--- src/rtl/cpu_ctrl_pkg.sv ---
// Shared definitions for the multi-cycle MIPS-subset control sequencer:
// encodings, control-word layout, sequencer states and trap causes.
package cpu_ctrl_pkg;

    typedef enum logic [2:0] {
        ST_FETCH = 3'd0,
        ST_EXEC  = 3'd1,
        ST_MEM   = 3'd2,
        ST_WB    = 3'd3,
        ST_TRAP  = 3'd4
    } state_t;

    // Primary opcodes
    localparam logic [5:0] OP_RTYPE = 6'b000000;
    localparam logic [5:0] OP_J     = 6'b000010;
    localparam logic [5:0] OP_JAL   = 6'b000011;
    localparam logic [5:0] OP_BEQ   = 6'b000100;
    localparam logic [5:0] OP_BNE   = 6'b000101;
    localparam logic [5:0] OP_ADDI  = 6'b001000;
    localparam logic [5:0] OP_ADDIU = 6'b001001;
    localparam logic [5:0] OP_SLTI  = 6'b001010;
    localparam logic [5:0] OP_SLTIU = 6'b001011;
    localparam logic [5:0] OP_ANDI  = 6'b001100;
    localparam logic [5:0] OP_ORI   = 6'b001101;
    localparam logic [5:0] OP_XORI  = 6'b001110;
    localparam logic [5:0] OP_LUI   = 6'b001111;
    localparam logic [5:0] OP_LW    = 6'b100011;
    localparam logic [5:0] OP_SW    = 6'b101011;

    // R-type function codes
    localparam logic [5:0] FN_SLL  = 6'b000000;
    localparam logic [5:0] FN_SRL  = 6'b000010;
    localparam logic [5:0] FN_SRA  = 6'b000011;
    localparam logic [5:0] FN_SLLV = 6'b000100;
    localparam logic [5:0] FN_SRLV = 6'b000110;
    localparam logic [5:0] FN_SRAV = 6'b000111;
    localparam logic [5:0] FN_JR   = 6'b001000;
    localparam logic [5:0] FN_ADD  = 6'b100000;
    localparam logic [5:0] FN_ADDU = 6'b100001;
    localparam logic [5:0] FN_SUB  = 6'b100010;
    localparam logic [5:0] FN_SUBU = 6'b100011;
    localparam logic [5:0] FN_AND  = 6'b100100;
    localparam logic [5:0] FN_OR   = 6'b100101;
    localparam logic [5:0] FN_XOR  = 6'b100110;
    localparam logic [5:0] FN_NOR  = 6'b100111;
    localparam logic [5:0] FN_SLT  = 6'b101010;
    localparam logic [5:0] FN_SLTU = 6'b101011;

    // ALU operation codes
    localparam logic [3:0] ALU_ADDU = 4'b0000;
    localparam logic [3:0] ALU_SUBU = 4'b0001;
    localparam logic [3:0] ALU_ADD  = 4'b0010;
    localparam logic [3:0] ALU_SUB  = 4'b0011;
    localparam logic [3:0] ALU_AND  = 4'b0100;
    localparam logic [3:0] ALU_OR   = 4'b0101;
    localparam logic [3:0] ALU_XOR  = 4'b0110;
    localparam logic [3:0] ALU_NOR  = 4'b0111;
    localparam logic [3:0] ALU_LUI  = 4'b1000;
    localparam logic [3:0] ALU_SLTU = 4'b1010;
    localparam logic [3:0] ALU_SLT  = 4'b1011;
    localparam logic [3:0] ALU_SRA  = 4'b1100;
    localparam logic [3:0] ALU_SRL  = 4'b1101;
    localparam logic [3:0] ALU_SLL  = 4'b1110;

    // ALU B-operand select
    localparam logic [1:0] M4_RT   = 2'b00;
    localparam logic [1:0] M4_ZIMM = 2'b01;
    localparam logic [1:0] M4_SIMM = 2'b10;
    localparam logic [1:0] M4_ZERO = 2'b11;

    // Register-file destination select
    localparam logic [1:0] M8_RD = 2'b00;
    localparam logic [1:0] M8_RT = 2'b01;
    localparam logic [1:0] M8_RA = 2'b10;

    // Trap causes
    localparam logic [1:0] TC_NONE    = 2'b00;
    localparam logic [1:0] TC_ILLEGAL = 2'b01;
    localparam logic [1:0] TC_DMEM_TO = 2'b10;

    // Decoded control word; M5 is absent because it depends on the taken flag
    typedef struct packed {
        logic [3:0] aluc;
        logic       m1;
        logic       m2;
        logic       m3;
        logic [1:0] m4;
        logic       m6;
        logic       m7;
        logic [1:0] m8;
        logic       is_load;
        logic       is_store;
        logic       is_branch;
        logic       branch_ne;
        logic       writes_rf;
        logic       illegal;
    } ctrl_word_t;

    localparam ctrl_word_t CW_NOP = '{
        aluc: ALU_ADDU, m1: 1'b0, m2: 1'b0, m3: 1'b0, m4: M4_RT,
        m6: 1'b0, m7: 1'b1, m8: M8_RD, is_load: 1'b0, is_store: 1'b0,
        is_branch: 1'b0, branch_ne: 1'b0, writes_rf: 1'b0, illegal: 1'b0
    };

endpackage

--- src/rtl/cpu_ctrl_fsm_if.sv ---
// Control/handshake bundle between the sequencer (master) and the
// datapath plus memories (slave).
interface cpu_ctrl_fsm_if;
    logic [31:0] imem_out;
    logic        im_ready;
    logic        dm_ready;
    logic        Z;
    logic        IM_R;
    logic [31:0] ir_out;
    logic        PC_W;
    logic        RF_W;
    logic [3:0]  ALUC;
    logic        M1;
    logic        M2;
    logic        M3;
    logic [1:0]  M4;
    logic        M5;
    logic        M6;
    logic        M7;
    logic [1:0]  M8;
    logic        CS;
    logic        DM_R;
    logic        DM_W;
    logic        trap;
    logic [1:0]  trap_cause;

    modport master (
        input  imem_out, im_ready, dm_ready, Z,
        output IM_R, ir_out, PC_W, RF_W, ALUC, M1, M2, M3, M4, M5, M6, M7, M8,
               CS, DM_R, DM_W, trap, trap_cause
    );

    modport slave (
        output imem_out, im_ready, dm_ready, Z,
        input  IM_R, ir_out, PC_W, RF_W, ALUC, M1, M2, M3, M4, M5, M6, M7, M8,
               CS, DM_R, DM_W, trap, trap_cause
    );
endinterface

--- src/rtl/cpu_decoder.sv ---
// Combinational instruction decoder: IR opcode/funct fields to control word.
// Any encoding outside the 31-instruction subset is flagged illegal.
module cpu_decoder
    import cpu_ctrl_pkg::*;
(
    input  logic [5:0] opcode,
    input  logic [5:0] funct,
    output ctrl_word_t cw
);

    // Map opcode/funct onto selects, ALU op and instruction class
    always_comb begin
        cw = CW_NOP;
        case (opcode)
            OP_RTYPE: begin
                cw.writes_rf = 1'b1;
                case (funct)
                    FN_ADD:  cw.aluc = ALU_ADD;
                    FN_ADDU: cw.aluc = ALU_ADDU;
                    FN_SUB:  cw.aluc = ALU_SUB;
                    FN_SUBU: cw.aluc = ALU_SUBU;
                    FN_AND:  cw.aluc = ALU_AND;
                    FN_OR:   cw.aluc = ALU_OR;
                    FN_XOR:  cw.aluc = ALU_XOR;
                    FN_NOR:  cw.aluc = ALU_NOR;
                    FN_SLT:  cw.aluc = ALU_SLT;
                    FN_SLTU: cw.aluc = ALU_SLTU;
                    FN_SLLV: cw.aluc = ALU_SLL;
                    FN_SRLV: cw.aluc = ALU_SRL;
                    FN_SRAV: cw.aluc = ALU_SRA;
                    FN_SLL:  begin cw.aluc = ALU_SLL; cw.m3 = 1'b1; end
                    FN_SRL:  begin cw.aluc = ALU_SRL; cw.m3 = 1'b1; end
                    FN_SRA:  begin cw.aluc = ALU_SRA; cw.m3 = 1'b1; end
                    FN_JR:   begin cw.writes_rf = 1'b0; cw.m1 = 1'b1; cw.m6 = 1'b1; end
                    default: begin cw.writes_rf = 1'b0; cw.illegal = 1'b1; end
                endcase
            end
            OP_J:     cw.m1 = 1'b1;
            OP_JAL:   begin cw.m1 = 1'b1; cw.m8 = M8_RA; cw.m7 = 1'b0; cw.writes_rf = 1'b1; end
            OP_BEQ:   begin cw.aluc = ALU_SUBU; cw.is_branch = 1'b1; end
            OP_BNE:   begin cw.aluc = ALU_SUBU; cw.is_branch = 1'b1; cw.branch_ne = 1'b1; end
            OP_ADDI:  begin cw.aluc = ALU_ADD;  cw.m4 = M4_SIMM; cw.m8 = M8_RT; cw.writes_rf = 1'b1; end
            OP_ADDIU: begin cw.aluc = ALU_ADDU; cw.m4 = M4_SIMM; cw.m8 = M8_RT; cw.writes_rf = 1'b1; end
            OP_SLTI:  begin cw.aluc = ALU_SLT;  cw.m4 = M4_SIMM; cw.m8 = M8_RT; cw.writes_rf = 1'b1; end
            OP_SLTIU: begin cw.aluc = ALU_SLTU; cw.m4 = M4_SIMM; cw.m8 = M8_RT; cw.writes_rf = 1'b1; end
            OP_ANDI:  begin cw.aluc = ALU_AND;  cw.m4 = M4_ZIMM; cw.m8 = M8_RT; cw.writes_rf = 1'b1; end
            OP_ORI:   begin cw.aluc = ALU_OR;   cw.m4 = M4_ZIMM; cw.m8 = M8_RT; cw.writes_rf = 1'b1; end
            OP_XORI:  begin cw.aluc = ALU_XOR;  cw.m4 = M4_ZIMM; cw.m8 = M8_RT; cw.writes_rf = 1'b1; end
            OP_LUI:   begin cw.aluc = ALU_LUI;  cw.m4 = M4_ZIMM; cw.m8 = M8_RT; cw.writes_rf = 1'b1; end
            OP_LW:    begin
                cw.m4 = M4_SIMM; cw.m8 = M8_RT; cw.m2 = 1'b1;
                cw.writes_rf = 1'b1; cw.is_load = 1'b1;
            end
            OP_SW:    begin cw.m4 = M4_SIMM; cw.is_store = 1'b1; end
            default:  cw.illegal = 1'b1;
        endcase
    end

endmodule

--- src/rtl/cpu_ctrl_fsm.sv ---
// Multi-cycle control sequencer: FETCH -> EXEC -> (MEM) -> WB, with a
// sticky TRAP state for illegal instructions and data-memory timeouts.
module cpu_ctrl_fsm
    import cpu_ctrl_pkg::*;
#(
    parameter int unsigned MEM_TIMEOUT = 255,
    parameter int unsigned TO_W        = 16
)(
    input  logic           clk_in,
    input  logic           reset,
    cpu_ctrl_fsm_if.master bus
);

    localparam logic [TO_W-1:0] TO_ONE   = TO_W'(1);
    localparam logic [TO_W-1:0] TO_LIMIT = TO_W'(MEM_TIMEOUT);

    state_t          state_r;
    logic [31:0]     ir_r;
    logic            taken_r;
    logic [TO_W-1:0] to_cnt_r;
    logic            trap_r;
    logic [1:0]      cause_r;
    ctrl_word_t      cw_s;
    logic            sel_on_s;
    logic [TO_W-1:0] to_cnt_nxt_s;

    cpu_decoder u_dec (
        .opcode (ir_r[31:26]),
        .funct  (ir_r[5:0]),
        .cw     (cw_s)
    );

    assign to_cnt_nxt_s = to_cnt_r + TO_ONE;

    // Sequencer state, instruction register, branch outcome, MEM timeout and trap status
    always_ff @(posedge clk_in or negedge reset) begin
        if (!reset) begin
            state_r  <= ST_FETCH;
            ir_r     <= 32'd0;
            taken_r  <= 1'b0;
            to_cnt_r <= '0;
            trap_r   <= 1'b0;
            cause_r  <= TC_NONE;
        end else begin
            case (state_r)
                ST_FETCH: begin
                    if (bus.im_ready) begin
                        ir_r    <= bus.imem_out;
                        state_r <= ST_EXEC;
                    end
                end
                ST_EXEC: begin
                    taken_r  <= cw_s.is_branch & (cw_s.branch_ne ? ~bus.Z : bus.Z);
                    to_cnt_r <= '0;
                    if (cw_s.illegal) begin
                        state_r <= ST_TRAP;
                        trap_r  <= 1'b1;
                        cause_r <= TC_ILLEGAL;
                    end else if (cw_s.is_load | cw_s.is_store) begin
                        state_r <= ST_MEM;
                    end else begin
                        state_r <= ST_WB;
                    end
                end
                ST_MEM: begin
                    // A ready arriving on the final counted cycle still completes the access
                    to_cnt_r <= to_cnt_nxt_s;
                    if (bus.dm_ready) begin
                        state_r <= ST_WB;
                    end else if (to_cnt_nxt_s >= TO_LIMIT) begin
                        state_r <= ST_TRAP;
                        trap_r  <= 1'b1;
                        cause_r <= TC_DMEM_TO;
                    end
                end
                ST_WB: begin
                    to_cnt_r <= '0;
                    state_r  <= ST_FETCH;
                end
                ST_TRAP: begin
                    state_r <= ST_TRAP;
                    trap_r  <= 1'b1;
                end
                default: begin
                    state_r <= ST_TRAP;
                    trap_r  <= 1'b1;
                    cause_r <= TC_ILLEGAL;
                end
            endcase
        end
    end

    // Selects and ALU op are only meaningful while an instruction is in flight
    always_comb begin
        sel_on_s = 1'b0;
        case (state_r)
            ST_EXEC, ST_MEM, ST_WB: sel_on_s = 1'b1;
            default:                sel_on_s = 1'b0;
        endcase
    end

    assign bus.ALUC = sel_on_s ? cw_s.aluc : 4'b0000;
    assign bus.M1   = sel_on_s & cw_s.m1;
    assign bus.M2   = sel_on_s & cw_s.m2;
    assign bus.M3   = sel_on_s & cw_s.m3;
    assign bus.M4   = sel_on_s ? cw_s.m4 : 2'b00;
    assign bus.M5   = sel_on_s & (cw_s.is_branch ? ~taken_r : 1'b1);
    assign bus.M6   = sel_on_s & cw_s.m6;
    assign bus.M7   = sel_on_s & cw_s.m7;
    assign bus.M8   = sel_on_s ? cw_s.m8 : 2'b00;

    // The reset term keeps the fetch request quiet while reset is held
    assign bus.IM_R = reset & (state_r == ST_FETCH);
    assign bus.PC_W = (state_r == ST_WB);
    assign bus.RF_W = (state_r == ST_WB) & cw_s.writes_rf;
    assign bus.CS   = (state_r == ST_MEM);
    assign bus.DM_R = (state_r == ST_MEM) & cw_s.is_load;
    assign bus.DM_W = (state_r == ST_MEM) & cw_s.is_store;

    assign bus.ir_out     = ir_r;
    assign bus.trap       = trap_r;
    assign bus.trap_cause = cause_r;

endmodule

--- src/flat_wrapper.sv ---
// flat-port wrapper written by rule: the top's interface ports become plain ports
module cpu_ctrl_fsm_flat import cpu_ctrl_pkg::*;
#(
    parameter int unsigned MEM_TIMEOUT = 255,
    parameter int unsigned TO_W        = 16
)
  (clk_in, reset, bus_imem_out, bus_im_ready, bus_dm_ready, bus_Z, bus_IM_R, bus_ir_out, bus_PC_W, bus_RF_W, bus_ALUC, bus_M1, bus_M2, bus_M3, bus_M4, bus_M5, bus_M6, bus_M7, bus_M8, bus_CS, bus_DM_R, bus_DM_W, bus_trap, bus_trap_cause);
  cpu_ctrl_fsm_if bus_i ();
  input  logic clk_in;
  input  logic reset;
  input wire logic [$bits(bus_i.imem_out)-1:0] bus_imem_out;
  input wire logic [$bits(bus_i.im_ready)-1:0] bus_im_ready;
  input wire logic [$bits(bus_i.dm_ready)-1:0] bus_dm_ready;
  input wire logic [$bits(bus_i.Z)-1:0] bus_Z;
  output wire logic [$bits(bus_i.IM_R)-1:0] bus_IM_R;
  output wire logic [$bits(bus_i.ir_out)-1:0] bus_ir_out;
  output wire logic [$bits(bus_i.PC_W)-1:0] bus_PC_W;
  output wire logic [$bits(bus_i.RF_W)-1:0] bus_RF_W;
  output wire logic [$bits(bus_i.ALUC)-1:0] bus_ALUC;
  output wire logic [$bits(bus_i.M1)-1:0] bus_M1;
  output wire logic [$bits(bus_i.M2)-1:0] bus_M2;
  output wire logic [$bits(bus_i.M3)-1:0] bus_M3;
  output wire logic [$bits(bus_i.M4)-1:0] bus_M4;
  output wire logic [$bits(bus_i.M5)-1:0] bus_M5;
  output wire logic [$bits(bus_i.M6)-1:0] bus_M6;
  output wire logic [$bits(bus_i.M7)-1:0] bus_M7;
  output wire logic [$bits(bus_i.M8)-1:0] bus_M8;
  output wire logic [$bits(bus_i.CS)-1:0] bus_CS;
  output wire logic [$bits(bus_i.DM_R)-1:0] bus_DM_R;
  output wire logic [$bits(bus_i.DM_W)-1:0] bus_DM_W;
  output wire logic [$bits(bus_i.trap)-1:0] bus_trap;
  output wire logic [$bits(bus_i.trap_cause)-1:0] bus_trap_cause;
  assign bus_i.imem_out = bus_imem_out;
  assign bus_i.im_ready = bus_im_ready;
  assign bus_i.dm_ready = bus_dm_ready;
  assign bus_i.Z = bus_Z;
  assign bus_IM_R = bus_i.IM_R;
  assign bus_ir_out = bus_i.ir_out;
  assign bus_PC_W = bus_i.PC_W;
  assign bus_RF_W = bus_i.RF_W;
  assign bus_ALUC = bus_i.ALUC;
  assign bus_M1 = bus_i.M1;
  assign bus_M2 = bus_i.M2;
  assign bus_M3 = bus_i.M3;
  assign bus_M4 = bus_i.M4;
  assign bus_M5 = bus_i.M5;
  assign bus_M6 = bus_i.M6;
  assign bus_M7 = bus_i.M7;
  assign bus_M8 = bus_i.M8;
  assign bus_CS = bus_i.CS;
  assign bus_DM_R = bus_i.DM_R;
  assign bus_DM_W = bus_i.DM_W;
  assign bus_trap = bus_i.trap;
  assign bus_trap_cause = bus_i.trap_cause;
  cpu_ctrl_fsm #(.MEM_TIMEOUT(MEM_TIMEOUT), .TO_W(TO_W)) u_core (.clk_in(clk_in), .reset(reset), .bus(bus_i));
endmodule
--- config.mk ---
export PLATFORM = asap7
export DESIGN_NAME = cpu_ctrl_fsm_flat
export DESIGN_NICKNAME = d
export VERILOG_FILES = /design/src/rtl/cpu_ctrl_pkg.sv /design/src/rtl/cpu_ctrl_fsm_if.sv /design/src/rtl/cpu_decoder.sv /design/src/rtl/cpu_ctrl_fsm.sv /design/src/flat_wrapper.sv
export SDC_FILE = /design/constraint.sdc
export NUM_CORES = 1
export LEC_CHECK = 0
export ABC_AREA = 1
export BUFFER_PORTS_ARGS = -buffer_cell BUFx2_ASAP7_75t_R
export CAP_MARGIN = 25
export CELL_PAD_IN_SITES_DETAIL_PLACEMENT = 0
export CELL_PAD_IN_SITES_GLOBAL_PLACEMENT = 1
export CORE_MARGIN = 1.5
export CORE_UTILIZATION = 30
export CORNER = TC
export CTS_CLUSTER_DIAMETER = 8
export DETAILED_ROUTE_END_ITERATION = 6
export PLACE_DENSITY = 0.62
export SETUP_SLACK_MARGIN = 20.0
export SYNTH_ARGS = -nofsm -noshare
export SYNTH_HDL_FRONTEND = slang
export SYNTH_HIERARCHICAL = 1
export SYNTH_MINIMUM_KEEP_SIZE = 0
export SYNTH_SLANG_ARGS = --single-unit
--- constraint.sdc ---
# times in ps, capacitances in fF
create_clock -name clk_in -period 485 [get_ports clk_in]
set_clock_uncertainty 15 [all_clocks]
set_input_delay 72.75 -clock clk_in [delete_from_list [all_inputs] [get_ports clk_in]]
set_output_delay 72.75 -clock clk_in [all_outputs]
set_load 0.5 [all_outputs]
--- asap7_excerpts/config.mk ---
# Excerpt of asap7/config.mk
# The design's config.mk overrides what is set with ?=.
export DONT_USE_CELLS          = *x1p*_ASAP7* *xp*_ASAP7*
export DONT_USE_CELLS          += SDF* ICG*
export PLACE_DENSITY ?= 0.60
export MIN_ROUTING_LAYER       ?= M2
export MIN_CLK_ROUTING_LAYER   ?= M4
export MAX_ROUTING_LAYER       ?= M7
--- asap7_excerpts/tech.lef ---
# Excerpt of asap7/lef/asap7_tech_1x_201209.lef
LAYER M1
  TYPE ROUTING ;
  DIRECTION VERTICAL ;
  PITCH 0.036 ;
  WIDTH 0.018 ;
END M1
LAYER M2
  TYPE ROUTING ;
  DIRECTION HORIZONTAL ;
  WIDTH 0.018 ;
  PITCH 0.045 0.036 ;
END M2
LAYER M3
  TYPE ROUTING ;
  DIRECTION VERTICAL ;
  PITCH 0.036 ;
  WIDTH 0.018 ;
END M3
LAYER M4
  TYPE ROUTING ;
  DIRECTION HORIZONTAL ;
  PITCH 0.048 ;
  WIDTH 0.024 ;
END M4
LAYER M5
  TYPE ROUTING ;
  DIRECTION VERTICAL ;
  PITCH 0.048 ;
  WIDTH 0.024 ;
END M5
LAYER M6
  TYPE ROUTING ;
  DIRECTION HORIZONTAL ;
  PITCH 0.064 ;
  WIDTH 0.032 ;
END M6
LAYER M7
  TYPE ROUTING ;
  DIRECTION VERTICAL ;
  PITCH 0.064 ;
  WIDTH 0.032 ;
  TYPE ROUTING ;
  DIRECTION VERTICAL ;
END M7
# Excerpt of asap7/lef/asap7sc7p5t_28_R_1x_220121a.lef
SITE asap7sc7p5t
  CLASS CORE ;
  SIZE 0.054 BY 0.270 ;
END asap7sc7p5t
--- asap7_excerpts/setRC.tcl ---
# Excerpt of asap7/setRC.tcl
# Resistance in kohm and capacitance in fF, per um of wire. Final timing uses extracted values instead.
set_layer_rc -layer M2 -resistance 4.62311E-02 -capacitance 1.84542E-01
set_layer_rc -layer M3 -resistance 3.63251E-02 -capacitance 1.53955E-01
set_layer_rc -layer M4 -resistance 2.03083E-02 -capacitance 1.89434E-01
set_layer_rc -layer M5 -resistance 1.93005E-02 -capacitance 1.71593E-01
set_layer_rc -layer M6 -resistance 1.18619E-02 -capacitance 1.76146E-01
set_layer_rc -layer M7 -resistance 1.25311E-02 -capacitance 1.47030E-01
set_wire_rc -signal -resistance 3.23151E-02 -capacitance 1.73323E-01
set_wire_rc -clock -resistance 5.13971E-02 -capacitance 1.44549E-01
--- asap7_excerpts/cells.lib ---
/* Excerpt of the cell library that the flow read, with its values unchanged. It holds, for a
   selection of cell families, the type with the most instances after synthesis (run 1). It also
   covers part of the worst setup path after layout (run 1). Delay tables are given for some arcs of
   that path, cut to the rows and columns near its slews and loads. The other tables are samples,
   cut to their first index points. Units and nominal conditions, the same in each file, are given
   once. Everything else is left out. */
/* asap7/lib/NLDM/asap7sc7p5t_AO_RVT_TT_nldm_211120.lib.gz */
library (asap7sc7p5t_AO_RVT_TT_nldm_211120) {
  delay_model : table_lookup;
  capacitive_load_unit (1,ff);
  leakage_power_unit : "1pW";
  time_unit : "1ps";
  voltage_unit : "1V";
  nom_temperature : 25;
  nom_voltage : 0.7;
  operating_conditions (PVT_0P7V_25C) {
    process : 1;
    temperature : 25;
    voltage : 0.7;
  }
  cell (AO21x1_ASAP7_75t_R) {
    area : 0.08748;
    leakage_power () {
      value : 121.333;
    }
    pin (Y) {
      direction : output;
      function : "(A1 * A2) + (B)";
    }
    pin (A1) {
      direction : input;
      capacitance : 0.556025;
    }
    pin (A2) {
      direction : input;
      capacitance : 0.57002;
    }
    pin (B) {
      direction : input;
      capacitance : 0.570737;
    }
  }
}
/* asap7/lib/NLDM/asap7sc7p5t_INVBUF_RVT_TT_nldm_220122.lib.gz */
library (asap7sc7p5t_INVBUF_RVT_TT_nldm_211120) {
  lu_table_template (delay_template_7x7_x1) {
    variable_1 : input_net_transition;
    variable_2 : total_output_net_capacitance;
  }
  cell (BUFx2_ASAP7_75t_R) {
    area : 0.0729;
    pin (Y) {
      direction : output;
      function : "A";
      timing () {
        related_pin : "A";
        timing_sense : positive_unate;
        timing_type : combinational;
        cell_fall (delay_template_7x7_x1) {
          index_1 ("10, 20");
          index_2 ("1.44, 2.88");
          values ( \
            "20.1543, 23.2247", \
            "23.8343, 26.8191" \
          );
        }
      }
    }
    pin (A) {
      direction : input;
      capacitance : 0.534279;
    }
  }
  cell (INVx1_ASAP7_75t_R) {
    area : 0.04374;
    leakage_power () {
      value : 51.1588;
    }
    pin (Y) {
      direction : output;
      function : "!A";
    }
    pin (A) {
      direction : input;
      capacitance : 0.619928;
    }
  }
  cell (INVx2_ASAP7_75t_R) {
    area : 0.05832;
    pin (Y) {
      direction : output;
      function : "!A";
      timing () {
        related_pin : "A";
        timing_sense : negative_unate;
        timing_type : combinational;
        cell_fall (delay_template_7x7_x1) {
          index_1 ("40, 80");
          index_2 ("2.88, 5.76");
          values ( \
            "17.2747, 24.2315", \
            "22.9061, 32.6405" \
          );
        }
      }
    }
    pin (A) {
      direction : input;
      capacitance : 1.19281;
    }
  }
}
/* asap7/lib/NLDM/asap7sc7p5t_SEQ_RVT_TT_nldm_220123.lib */
library (asap7sc7p5t_SEQ_RVT_TT_nldm_220123) {
  lu_table_template (delay_template_7x7) {
    variable_1 : input_net_transition;
    variable_2 : total_output_net_capacitance;
  }
  power_lut_template (passive_power_template_7x1) {
    variable_1 : input_transition_time;
  }
  cell (DFFASRHQNx1_ASAP7_75t_R) {
    area : 0.37908;
    leakage_power () {
      value : 288.555;
    }
    pin (QN) {
      direction : output;
      function : "IQN";
      timing () {
        related_pin : "CLK";
        timing_sense : non_unate;
        timing_type : rising_edge;
        cell_fall (delay_template_7x7) {
          index_1 ("20, 40");
          index_2 ("0.72, 1.44");
          values ( \
            "57.3852, 63.2169", \
            "63.0432, 68.8819" \
          );
        }
      }
    }
    pin (CLK) {
      direction : input;
      capacitance : 0.462899;
      internal_power () {
        when : "(!D * !RESETN * !SETN * !QN)";
        rise_power (passive_power_template_7x1) {
          index_1 ("5, 10, 20");
          values ( \
            "0.267014, 0.264108, 0.259228" \
          );
        }
      }
    }
    pin (D) {
      direction : input;
      capacitance : 0.561679;
    }
    pin (RESETN) {
      direction : input;
      capacitance : 0.73979;
    }
    pin (SETN) {
      direction : input;
      capacitance : 1.07945;
    }
    ff (IQN,IQNN) {
      clear : "!SETN";
      clocked_on : "CLK";
      next_state : "!D";
      preset : "!RESETN";
    }
  }
}
/* asap7/lib/NLDM/asap7sc7p5t_SIMPLE_RVT_TT_nldm_211120.lib.gz */
library (asap7sc7p5t_SIMPLE_RVT_TT_nldm_211120) {
  lu_table_template (delay_template_7x7_x1) {
    variable_1 : input_net_transition;
    variable_2 : total_output_net_capacitance;
  }
  cell (AND3x1_ASAP7_75t_R) {
    area : 0.08748;
    leakage_power () {
      value : 100.76;
    }
    pin (Y) {
      direction : output;
      function : "(A * B * C)";
      timing () {
        related_pin : "C";
        timing_sense : positive_unate;
        timing_type : combinational;
        cell_fall (delay_template_7x7_x1) {
          index_1 ("10, 20, 40");
          index_2 ("0.72, 1.44, 2.88");
          values ( \
            "17.0598, 19.7513, 24.6789", \
            "20.4921, 23.1757, 28.1149", \
            "25.9776, 28.7748, 33.8401" \
          );
        }
      }
    }
    pin (A) {
      direction : input;
      capacitance : 0.589755;
    }
    pin (B) {
      direction : input;
      capacitance : 0.553015;
    }
    pin (C) {
      direction : input;
      capacitance : 0.55229;
    }
  }
  cell (NAND3x1_ASAP7_75t_R) {
    area : 0.16038;
    pin (Y) {
      direction : output;
      function : "(!A) + (!B) + (!C)";
      timing () {
        related_pin : "B";
        timing_sense : negative_unate;
        timing_type : combinational;
        cell_fall (delay_template_7x7_x1) {
          index_1 ("20, 40");
          index_2 ("0.72, 1.44, 2.88");
          values ( \
            "11.6902, 14.0938, 18.4197", \
            "14.3025, 17.3081, 22.3745" \
          );
        }
      }
    }
    pin (A) {
      direction : input;
      capacitance : 1.29358;
    }
    pin (B) {
      direction : input;
      capacitance : 1.26033;
    }
    pin (C) {
      direction : input;
      capacitance : 1.208;
    }
  }
  cell (NOR2x1_ASAP7_75t_R) {
    area : 0.08748;
    leakage_power () {
      value : 82.0628;
    }
    pin (Y) {
      direction : output;
      function : "(!A * !B)";
    }
    pin (A) {
      direction : input;
      capacitance : 1.00136;
    }
    pin (B) {
      direction : input;
      capacitance : 1.01718;
    }
  }
  cell (NOR2x2_ASAP7_75t_R) {
    area : 0.1458;
    pin (Y) {
      direction : output;
      function : "(!A * !B)";
      timing () {
        related_pin : "A";
        timing_sense : negative_unate;
        timing_type : combinational;
        cell_fall (delay_template_7x7_x1) {
          index_1 ("40, 80, 160, 320");
          index_2 ("2.88, 5.76, 11.52");
          values ( \
            "21.9103, 27.9938, 37.7915", \
            "29.2631, 37.7358, 50.7992", \
            "39.7277, 51.1371, 69.0059", \
            "53.9471, 69.1675, 93.7369" \
          );
        }
      }
    }
    pin (A) {
      direction : input;
      capacitance : 1.93079;
    }
    pin (B) {
      direction : input;
      capacitance : 2.05083;
    }
  }
}
* Yosys cells after proc, flatten, opt, wreduce, memory -nomap -nowiden
Cells that the tools add are included.
W data, S select, Z words.
** Word-level totals
- Latch bits :: 0
- Flip-flop bits (word level) :: 55
- Memories kept :: 0
- Output and inout bits :: 55
- Logic and storage cells :: 127
- Input bits :: 37
- RAM bits :: 0
- Memory bits (read-only) :: 0
** Cells by class
- Bitwise logic cells :: 16
- $lt $le $gt $ge :: 1
- Multiplexer cells :: 39
- Add/sub/neg operators :: 1
- Divide/modulo/power cells :: 0
- Reduce and logical (&&, ||, !) cells :: 25
- Shifts and indexed selects :: 0
- $mul :: 0
- Equality and inequality tests :: 39
** Operator list (count)
- $eq A6 B6 Y1 const B :: 12
- $eq A6 B4 Y1 const B :: 9
- $pmux W4 S12 :: 1
- $pmux W4 S9 :: 1
- $pmux W16 S2 :: 1
- $eq A6 B3 Y1 const B :: 5
- $eq A6 B2 Y1 const B :: 4
- $mux W1 :: 18
- $reduce_or A17 Y1 :: 1
- $add A16 B1 Y16 const B :: 1
- $ge A16 B8 Y1 const B :: 1
- $reduce_or A16 Y1 :: 1
- $reduce_or A14 Y1 :: 1
- $reduce_or A2 Y1 :: 7
- $logic_not A6 Y1 :: 2
- $mux W3 :: 4
- $pmux W3 S4 :: 1
- $and A1 B1 Y1 :: 11
- $mux W2 :: 5
- $reduce_or A10 Y1 :: 1
- $reduce_or A3 Y1 :: 3
- $reduce_or A9 Y1 :: 1
- $pmux W2 S2 :: 2
- $reduce_and A4 Y1 :: 2
- other kinds (17) :: 26

* Depth between registers and ports, before layout
Gate-level depths: netlist (run 1).
- Word-level depth :: 6
- Mapped depth :: 15
- Gate-level depth less buffers :: 15

* By module
The synthesis (run 1) kept the hierarchy.
** Modules (own cells, without submodules)
- cpu_ctrl_fsm :: times used 1, area each 45.796 um^2, cells an instance 344, sequential area each 20.849 um^2
- cpu_decoder :: times used 1, area each 12.655 um^2, cells an instance 117, sequential area each 0.000 um^2

* Worst setup path after synthesis (run 1)
No wires, ideal clock.
- Kind :: reg2reg
- Start point :: register u_core.ir_r[30], in the netlist u_core/bus.ir_out[30]
- End point :: register u_core.cause_r[0], in the netlist u_core/bus.trap_cause[0]
- Required time :: 443.1 ps
- Stages on the path, launching flop included :: 14
- Data arrival time :: 331.7 ps
- Library setup time :: 26.9 ps
- Period minus slack after synthesis :: 373.6 ps
- Setup slack :: 111.4 ps
- Path through :: DFFASRHQNx1 -> INVx1 -> NOR3x2 -> NAND2x1 -> NOR2x1 -> NOR3x1 -> NAND2x2 -> NAND2x2 -> OA21x2 -> INVx1 -> OR3x1 -> NOR2x1 -> INVx1 -> OAI21x1
** RTL lines
- start: declaration :: RTL line cpu_ctrl_fsm.sv:18 : logic [31:0] ir_r;
- start signal: assignment :: RTL line cpu_ctrl_fsm.sv:48 : ir_r <= bus.imem_out;
- end signal: assignment :: RTL line cpu_ctrl_fsm.sv:43 : cause_r <= TC_NONE;
- end signal: assignment :: RTL line cpu_ctrl_fsm.sv:58 : cause_r <= TC_ILLEGAL;
- end signal: assignment :: RTL line cpu_ctrl_fsm.sv:73 : cause_r <= TC_DMEM_TO;
- end: declaration :: RTL line cpu_ctrl_fsm.sv:22 : logic [1:0] cause_r;

* Use of the excerpt's cells after synthesis (run 1)
** Cells by type
- INVx1 :: count 77, area of all instances 3.368 um^2
- DFFASRHQNx1 :: count 55, area of all instances 20.849 um^2
- NOR2x1 :: count 45, area of all instances 3.937 um^2
- AND3x1 :: count 42, area of all instances 3.674 um^2
- AO21x1 :: count 39, area of all instances 3.412 um^2
- NOR2x2 :: count 17, area of all instances 2.479 um^2
- BUFx2 :: count 15, area of all instances 1.094 um^2
- NAND3x1 :: count 14, area of all instances 2.245 um^2
- INVx2 :: count 12, area of all instances 0.700 um^2
- types not in the excerpt (28) :: count 145, area of all instances 16.694 um^2
- all cells :: count 461, area of all instances 58.451 um^2

* Worst setup path after layout (run 1), arc by arc
With extracted wires. A load is pins plus wire; the timer also models wire resistance, so a delay can differ from the table's value at that load.
** Start of the path
- Kind :: reg2out
- Launch clock arrival :: 60.2 ps
** Arcs
- DFFASRHQNx1 :: arc CLK->QN, edges rise->fall, wire delay to the input 0.0 ps, input slew 32.4 ps, fanout 1, output load 0.64 fF, cell delay 60.2 ps
- INVx1 :: arc A->Y, edges fall->rise, wire delay to the input 0.0 ps, input slew 20.0 ps, fanout 9, output load 9.23 fF, cell delay 45.7 ps
- NOR2x2 :: arc A->Y, edges rise->fall, wire delay to the input 0.4 ps, input slew 87.1 ps, fanout 5, output load 6.44 fF, cell delay 40.4 ps
- NAND3x2 :: arc C->Y, edges fall->rise, wire delay to the input 0.4 ps, input slew 44.0 ps, fanout 3, output load 4.87 fF, cell delay 35.8 ps
- INVx2 :: arc A->Y, edges rise->fall, wire delay to the input 0.6 ps, input slew 40.2 ps, fanout 5, output load 4.94 fF, cell delay 22.1 ps
- NAND2x1 :: arc A->Y, edges fall->rise, wire delay to the input 0.3 ps, input slew 27.0 ps, fanout 2, output load 2.84 fF, cell delay 26.9 ps
- NAND3x1 :: arc B->Y, edges rise->fall, wire delay to the input 0.4 ps, input slew 34.3 ps, fanout 1, output load 0.91 fF, cell delay 14.3 ps
- AND3x1 :: arc C->Y, edges fall->fall, wire delay to the input 0.1 ps, input slew 15.3 ps, fanout 1, output load 1.28 fF, cell delay 20.9 ps
- BUFx2 :: arc A->Y, edges fall->fall, wire delay to the input 0.2 ps, input slew 12.5 ps, fanout 1, output load 0.70 fF, cell delay 19.5 ps
** At the end point
- Data arrival time :: 348.5 ps
- Required time :: 397.2 ps
- Setup slack :: 48.8 ps

==> qor.yml, run 1 <==
final_cell_area_um2: 70.5
slew_headroom_pct: 33.7
drt-m2-wl_um: 510
synth_comb_area_leader: "simple AND/OR/NAND/NOR gates"
worst_slew_pin_slew_ps: 212
synth_xor_area_share_pct: 2.24
whs_ps: 22.5
end_kind: "output pin"
cts_sinks: 55
dieArea_um2: 288
tns_ps: 0
worstPathArrival_ps: 348
dp_hpwl_mm: 1.08
finalCriticalPeriod_ps: 436
viasPerCell: 5.95
wl_m3_um: 641
fmax_mhz: 2290
cp_slowest_cell: "DFFASRHQNx1"
clk_latency_ps: 62
grt.total_usage_pct: 5.79
multi_input_area_um2: 31.9
start_kind: "flip-flop"
crit_family: "simple AND/OR/NAND/NOR gates"
cts-root-buf: "BUFx4"
holdCritPathClass: "primary input to flip-flop"
antenna_cells: 0
regArea_um2: 20.8
worstPathMaxFanout: 9
final_common_cell: "BUFx2"
clock_path_buffers: 2
path_cells: "INVx1 -> NOR2x2 -> NAND3x2 -> INVx2 -> NAND2x1 -> NAND3x1 -> AND3x1 -> BUFx2"
routed-via-count: 4182
synth_compound_area_share_pct: 15.1
layout_common_cells: "91 x BUFx2, 77 x INVx1, 55 x DFFASRHQNx1, 55 x TIEHIx1, 45 x NOR2x1"
portBuffers: 91
p_leak_nw: 52.3
grt_max_degree: 56
grt.overflow.total: 0
drt_wl_total_mm: 1.34
ir_worst_vdd_uv: 2050
cts_setup_buffers: 0
path_clk_slew_ps: 33
r2r_end: "u_core/bus.trap_cause[0]$_DFFE_PN0P_"
ant_nets: 0
setup_violations: 0
syn_to_final_growth_pct: 20.7
wl_m4_um: 158
ys_ff_latch: 55
fp-row-count: 51
synthDistinctLibCells: 37
synthCells: 461
ff2ff_setup_slack_ps: 85
synth_warnings: 34
reg2reg_from: "u_core/bus.ir_out[28]$_DFFE_PN0P_"
cp.buffers_inverters: 3
holdBufCountCts: 0
cpPeakStageDelay_ps: 60
cts_tree: "built"
min_path_cells: 3
gp_congestion: 0.551
ff2ff_path_depth: 13
post_cts_resized: 0
die_w_um: 17.0
rsz0062_at_grt: "false"
syn_area_per_cell_um2: 0.127
grt_pass1_wl_mm: 2.13
core-area_um2: 192
min_to: "u_core/bus.ir_out[18]$_DFFE_PN0P_"
drv_cap: 0
hp-start: "bus_imem_out[18]"
critPathRequiredTime_ps: 397
grt_pass1_vias: 4158
syn_area_um2: 58.5
layout-drive-gt1-share_pct: 30.8
finalNetCount: 637
slew_violations: 0
status: "completed"
period_share_pct: 89.9
synthSimpleGateAreaFrac_pct: 37.3
nFillCells: 997
placed_area_um2: 69.4
io-pin-count: 92
wl_per_cell_um: 1.90
drtIter0Drc: 95
first_pass_iters: 4
synthAdderAreaFrac_pct: 0
finalHoldViolCount: 0
drc: 0
synth_seq_area_share_pct: 35.7
numCtsBuffers: 5
critPathKind: "flip-flop to output pin"
ctsHtreeMaxLevel: 2
die_y_um: 17.0
start_util_pct: 30.5
fin_util_pct: 36.8
power.density_nw_per_um2: 8960
-- state kept, by name (all words and copies together), names as in the netlist --
name / cells
u_core/bus.ir_out: 32
u_core/to_cnt_r: 16
u_core/state_r: 3
u_core/bus.trap_cause: 2
u_core/bus.trap: 1
u_core/taken_r: 1
-- metal layers --
| layer | vias to the layer above | part of all wire, % | track usage, % |
|---|---|---|---|
| M1 | 1669 | - | - |
| M2 | 2284 | 38 | 11.9 |
| M3 | 190 | 48 | 11.6 |
| M4 | 39 | 12 | 3.75 |
| M5 | 0 | 1.9 | 1.02 |
| M6 | 0 | 0 | 0 |
| M7 | - | 0 | 0 |
-- worst max path at each step --
| stage | cells after the start | slack (ps) | startpoint | end |
|---|---|---|---|---|
| floorplan | 13 | 111 | u_core/bus.ir_out[30]$_DFFE_PN0P_ | u_core/bus.trap_cause[0]$_DFFE_PN0P_ |
| global placement | 13 | 90 | u_core/bus.ir_out[28]$_DFFE_PN0P_ | u_core/bus.trap_cause[0]$_DFFE_PN0P_ |
| detailed placement | 13 | 85 | u_core/bus.ir_out[28]$_DFFE_PN0P_ | u_core/bus.trap_cause[0]$_DFFE_PN0P_ |
| CTS | 8 | 44 | u_core/bus.ir_out[28]$_DFFE_PN0P_ | bus_RF_W |
| global route | 8 | 29 | u_core/bus.ir_out[28]$_DFFE_PN0P_ | bus_RF_W |
| finish | 8 | 49 | u_core/bus.ir_out[28]$_DFFE_PN0P_ | bus_RF_W |
-- metrics by stage --
stage          power (mW)  cells  setup slack, ps
3_5_place_dp        0.564    695             84.7
2_1_floorplan       0.483    515              111
3_3_place_gp        0.563    695             90.1
6_report            0.632    703             48.8
5_1_grt             0.665    703             28.5
4_1_cts             0.641    703             43.8
-- where the power goes --
| group | internal [mW] | switching (mW) |
|---|---|---|
| combinational | 0.138 | 0.222 |
| clock | 0.0291 | 0.0484 |
| sequential | 0.177 | 0.0180 |
-- synthesized netlist by cell type, drive strengths merged --
| master | count | share of area, % |
|---|---|---|
| INV | 90 | 7.2 |
| NOR2 | 62 | 11 |
| DFFASRHQN | 55 | 36 |
| NAND2 | 45 | 7.6 |
| AND3 | 42 | 6.3 |
| AO21 | 40 | 6.0 |
| AND2 | 28 | 4.4 |
| BUF | 18 | 2.5 |
| NAND3 | 15 | 4.3 |
| OAI21 | 12 | 2.4 |
| AO22 | 11 | 2.5 |
| AOI21 | 9 | 1.8 |
| NOR3 | 7 | 2.4 |
| XOR2 | 7 | 2.0 |
| AO32 | 4 | 0.80 |
| OR3 | 3 | 0.45 |
| AND4 | 2 | 0.35 |
| OA21 | 2 | 0.35 |
| OAI22 | 2 | 0.50 |
| AOI211 | 1 | 0.30 |
| AOI22 | 1 | 0.25 |
| OA211 | 1 | 0.20 |
| OR2 | 1 | 0.30 |
| OR4 | 1 | 0.17 |
| TIEHI | 1 | 0.075 |
| XNOR2 | 1 | 0.27 |
-- logic make-up after synthesis --
group	count (synthesis)
AND/OR/NAND/NOR	206
buffers and inverters	108
AO/OA/AOI/OAI	83
XOR/XNOR	8
other	1
flip-flops	55
-- final cells by class --
cell class	instances	area share [%]
repair buffers	96	10.0
clock buffers	6	0.972
clock inverters	2	0.641
multi-input cells	297	45.2
well taps	102	4.22
inverters	90	5.93
tie cells	55	3.41
flip-flops and latches	55	29.6
-- tightest hold or removal path: cells and delay by family --
kind / cells / cell delay (ps)
simple gates: 1 / 15
buf+inv: 1 / 15
compound gates: 1 / 17
(Power assumes the default switching activity.)
==> run 2, diff against run 1 <==
--- a/config.mk
+++ b/config.mk
@@ -11,11 +11,11 @@
 export CELL_PAD_IN_SITES_DETAIL_PLACEMENT = 0
 export CELL_PAD_IN_SITES_GLOBAL_PLACEMENT = 1
 export CORE_MARGIN = 1.5
-export CORE_UTILIZATION = 30
+export CORE_UTILIZATION = 35
 export CORNER = TC
 export CTS_CLUSTER_DIAMETER = 8
 export DETAILED_ROUTE_END_ITERATION = 6
-export PLACE_DENSITY = 0.62
+export PLACE_DENSITY = 0.7
 export SETUP_SLACK_MARGIN = 20.0
 export SYNTH_ARGS = -nofsm -noshare
 export SYNTH_HDL_FRONTEND = slang
==> qor.yml, run 2 (same netlist as run 1, synthesis figures left out) <==
power_mw: 0.637
finalHoldViolCount: 0
cp.buffers_inverters: 3
drt_wl_total_mm: 1.30
grt.total_usage_pct: 6.45
nFillCells: 879
finalNetCount: 637
holdCritPathClass: "primary input to flip-flop"
placed_area_um2: 69.2
holdBufCountCts: 0
grt_pass1_vias: 4113
worst_slew_pin_slew_ps: 195
power.density_nw_per_um2: 9080
gp_congestion: 0.556
rsz0062_at_grt: "false"
grt_pass1_wl_mm: 2.08
layout-drive-gt1-share_pct: 30.8
dp.cells: 687
setup_violations: 0
core-area_um2: 164
final-instance-count-excl-fill: 695
cts_sinks: 55
antenna_cells: 0
io-pin-count: 92
grt_max_degree: 56
status: "completed"
layout_common_cells: "91 x BUFx2, 77 x INVx1, 55 x DFFASRHQNx1, 55 x TIEHIx1, 45 x NOR2x1"
final_common_cell: "BUFx2"
fin_ws_ps: 46.4
start_util_pct: 35.7
critPathRequiredTime_ps: 397
ctsHtreeMaxLevel: 2
routed-via-count: 4245
path_cells: "INVx1 -> NOR2x2 -> NAND3x2 -> INVx2 -> NAND2x1 -> NAND3x1 -> AND3x1 -> BUFx2"
end_kind: "output pin"
fmax_mhz: 2280
clock_path_buffers: 2
cts-root-buf: "BUFx4"
cp_slowest_cell: "DFFASRHQNx1"
dp_hpwl_mm: 1.02
die_w_um: 15.9
fp-row-count: 47
die_y_um: 15.9
post_cts_resized: 0
whs_ps: 20.8
worstPathArrival_ps: 351
start_kind: "flip-flop"
crit_family: "simple AND/OR/NAND/NOR gates"
finalCriticalPeriod_ps: 439
clk_latency_ps: 63
ant_nets: 0
ir_worst_vdd_uv: 2320
wl_per_cell_um: 1.87
final_cell_area_um2: 70.1
drtIter0Drc: 106
slew_violations: 0
cts_tree: "built"
preCtsSetupSlack_ps: 79.2
critPathKind: "flip-flop to output pin"
grt.overflow.total: 0
period_share_pct: 90.4
syn_to_final_growth_pct: 19.9
numCtsBuffers: 5
slew_headroom_pct: 39.0
fin_util_pct: 42.8
viasPerCell: 6.11
cpPeakStageDelay_ps: 61
drv_cap: 0
portBuffers: 91
cts_setup_buffers: 0
tns_ps: 0
drc: 0
path_clk_slew_ps: 34
worstPathMaxFanout: 9
dieArea_um2: 254
first_pass_iters: 3
p_leak_nw: 52.3
largest_register_ffs: 32
==> run 2: area by class of cell <==
cell class / count / area (µm²) / share of cell area (%)
inverters: 90 / 4.18 / 5.97
repair buffers: 96 / 7.07 / 10.1
clock inverters: 2 / 0.233 / 0.333
flip-flops and latches: 55 / 20.8 / 29.7
well taps: 94 / 2.74 / 3.91
tie cells: 55 / 2.41 / 3.43
multi-input cells: 297 / 31.9 / 45.5
clock buffers: 6 / 0.714 / 1.02
==> run 2: report_power, final <==
| group | internal, mW | switching, mW |
|---|---|---|
| clock network | 0.0306 | 0.0497 |
| logic | 0.138 | 0.223 |
| registers | 0.177 | 0.0184 |
==> run 2: routing by layer <==
metal	vias to the layer above	share of wire, %	wire (µm)	global-route usage, %
M2	2324	40	524	14.1
M4	39	12	151	3.71
M5	0	2.4	31	1.74
M7	-	0	0	0
M6	0	0	0	0
M3	211	45	590	12.2
M1	1671	-	-	-
==> run 2: worst paths after layout <==
path                                                         from  slack (ps)  depth (start not counted)                              endpoint
max in group asynchronous                                   reset         373                          2     u_core/bus.ir_out[17]$_DFFE_PN0P_
worst min-delay path                              bus_imem_out[6]          21                          3      u_core/bus.ir_out[6]$_DFFE_PN0P_
worst max-delay path            u_core/bus.ir_out[28]$_DFFE_PN0P_          46                          8                              bus_RF_W
worst max register to register  u_core/bus.ir_out[28]$_DFFE_PN0P_          80                         13  u_core/bus.trap_cause[1]$_DFFE_PN0P_
min in group asynchronous                                   reset          30                          2            u_core/taken_r$_DFFE_PN0P_
worst min register to register        u_core/bus.trap$_DFFE_PN0P_          40                          1           u_core/bus.trap$_DFFE_PN0P_
==> run 2: worst min-delay path, cell delays in order <==
cell and delay, ps:
BUFx2 15, AND3x1 15, AO21x1 17
==> run 3, diff against run 2 <==
--- a/config.mk
+++ b/config.mk
@@ -5,7 +5,6 @@
 export SDC_FILE = /design/constraint.sdc
 export NUM_CORES = 1
 export LEC_CHECK = 0
-export ABC_AREA = 1
 export BUFFER_PORTS_ARGS = -buffer_cell BUFx2_ASAP7_75t_R
 export CAP_MARGIN = 25
 export CELL_PAD_IN_SITES_DETAIL_PLACEMENT = 0
==> qor.yml, run 3 <==
status: "completed"
drt_wl_total_mm: 1.13
synth_compound_area_share_pct: 22.7
worstPathMaxFanout: 10
cpPeakStageDelay_ps: 68
clk_latency_ps: 60
synthAdderAreaFrac_pct: 0.258
tns_ps: 0
post_cts_resized: 0
fmax_mhz: 2260
die_w_um: 15.1
finalHoldViolCount: 0
rsz0062_at_grt: "false"
finalNetCount: 556
cp_slowest_cell: "DFFASRHQNx1"
p_clk_share_pct: 39.9
synthSimpleGateAreaFrac_pct: 24.0
pwr-share-comb_pct: 6.2
ys_ff_latch: 55
grt.total_usage_pct: 6.07
holdBufCountCts: 0
viasPerCell: 6.32
syn_area_um2: 50.9
ant_nets: 0
setup_violations: 0
numCtsBuffers: 5
slew_violations: 0
grt.busiest_layer: "M2"
cts-root-buf: "BUFx4"
clock_path_buffers: 2
cts_sinks: 55
min_path_cells: 2
critPathRequiredTime_ps: 397
gp_congestion: 0.529
wl_per_cell_um: 1.86
worst_slew_pin_slew_ps: 172
final_common_cell: "BUFx2"
slew_headroom_pct: 46.4
start_kind: "flip-flop"
synth_commonest_cells: "57 x INVx1, 55 x DFFASRHQNx1, 50 x AO21x1, 40 x NOR2x1, 24 x OA21x2"
finalCriticalPeriod_ps: 443
dp_hpwl_um: 865
antenna_cells: 0
synth-async-reset-ratio_pct: 100
drtIter0Drc: 73
portBuffers: 91
start_util_pct: 35.6
syn_to_final_growth_pct: 20.6
fp-row-count: 44
grt_pass1_wl_mm: 1.82
grtUsagem4_pct: 3.07
end_kind: "output pin"
final_cell_area_um2: 61.4
synth_seq_area_share_pct: 41.0
path_cells: "INVx1 -> INVx4 -> OR4x1 -> OR4x1 -> INVx1 -> OA211x2 -> AND2x2 -> BUFx2"
io-pin-count: 92
synth.most_common_cell: "INVx1"
layout_common_cells: "91 x BUFx2, 57 x INVx1, 55 x DFFASRHQNx1, 55 x TIEHIx1, 50 x AO21x1"
routed-via-count: 3844
cts_tree: "built"
grt_max_degree: 56
power_frac_seq_pct: 54.0
critPathKind: "flip-flop to output pin"
cts_setup_buffers: 0
grt.overflow.total: 0
placed_area_um2: 60.5
ir_worst_vdd_uv: 1630
intPower_mw: 0.131
period_share_pct: 91.3
synth_warnings: 34
ff2ff_path_depth: 11
dieArea_um2: 227
p_sw_share_pct: 28.4
synth_top_area_cell: "DFFASRHQNx1"
first_pass_iters: 3
die_y_um: 15.1
syn_area_per_cell_um2: 0.131
grtUsagem3_pct: 10.9
layout-drive-gt1-share_pct: 35.0
power.density_nw_per_um2: 2990
drv_cap: 0
fin_util_pct: 42.9
ctsHtreeMaxLevel: 2
p_sw_mw: 0.0521
worstPathArrival_ps: 355
grtUsagem2_pct: 14.3
holdCritPathClass: "primary input to flip-flop"
path_clk_slew_ps: 32
netlist_top_cells_area: "DFFASRHQNx1 41%, AO21x1 8.6%, NOR2x1 6.9%"
grt_pass1_vias: 3585
synthCells: 389
drc: 0
synthDistinctLibCells: 40
core-area_um2: 143
largest_register_ffs: 32
synth_comb_area_leader: "simple AND/OR/NAND/NOR gates"
synth_xor_area_share_pct: 1.92
p_leak_nw: 54.7
netlist.area_leader.share_pct: 41.0
synth_flop_cell: "DFFASRHQNx1"
run 3: cells by family after synthesis:
group / count (synthesis)
fa+ha+maj: 1
xor+xnor: 6
simple gates: 129
buf+inv: 86
flops: 55
other cells: 1
compound gates: 111
run 3: worst paths after layout:
| check | startpoint | endpoint | slack (ps) |
|---|---|---|---|
| max | u_core/bus.ir_out[3]$_DFFE_PN0P_ | bus_M1 | 42 |
| min | bus_imem_out[8] | u_core/bus.ir_out[8]$_DFFE_PN0P_ | 12 |
| max reg2reg | u_core/bus.ir_out[26]$_DFFE_PN0P_ | u_core/bus.trap_cause[1]$_DFFE_PN0P_ | 88 |
| min reg2reg | u_core/taken_r$_DFFE_PN0P_ | u_core/taken_r$_DFFE_PN0P_ | 41 |
| max in group asynchronous | reset | u_core/bus.ir_out[27]$_DFFE_PN0P_ | 374 |
| min in group asynchronous | reset | u_core/bus.ir_out[15]$_DFFE_PN0P_ | 40 |
run 3: metal layers:
metal | wire, µm | part of all wire (%)
M7 | 0 | 0
M6 | 0 | 0
M5 | 35 | 3.1
M4 | 121 | 11
M3 | 493 | 44
M2 | 481 | 43
run 3: stage by stage:
step,setup WS [ps],total power [mW],hold WS (ps),cells
after floorplan,128,0.106,36.6,443
after global placement,103,0.114,41.1,600
after detailed placement,94.8,0.114,42.4,600
after CTS,41.1,0.185,10.7,608
after global routing,28.7,0.190,7.92,608
final,42.0,0.183,11.7,608
run 3: area by class of cell:
class	instances	area [µm²]
fillers	776	81.7
multi-input cells	247	24.9
flip-flops and latches	55	20.8
repair buffers	96	7.19
inverters	59	2.64
well taps	88	2.57
tie cells	55	2.41
clock buffers	6	0.685
clock inverters	2	0.190
run 3: power by group through the flow:
stage / registers, mW / clock network (mW) / logic (mW)
6_report: 0.0990 / 0.0731 / 0.0113
5_1_grt: 0.0989 / 0.0785 / 0.0123
4_1_cts: 0.0990 / 0.0750 / 0.0114
3_5_place_dp: 0.103 / 0 / 0.0114
3_3_place_gp: 0.103 / 0 / 0.0113
2_1_floorplan: 0.103 / 0 / 0.00322
run 3: worst max-delay path, delay by kind of cell (launching register included):
kind / cells / cell delay (ps)
buffers and inverters: 4 / 98
AO/OA/AOI/OAI: 1 / 24
flip-flops: 1 / 68
AND/OR/NAND/NOR: 3 / 103
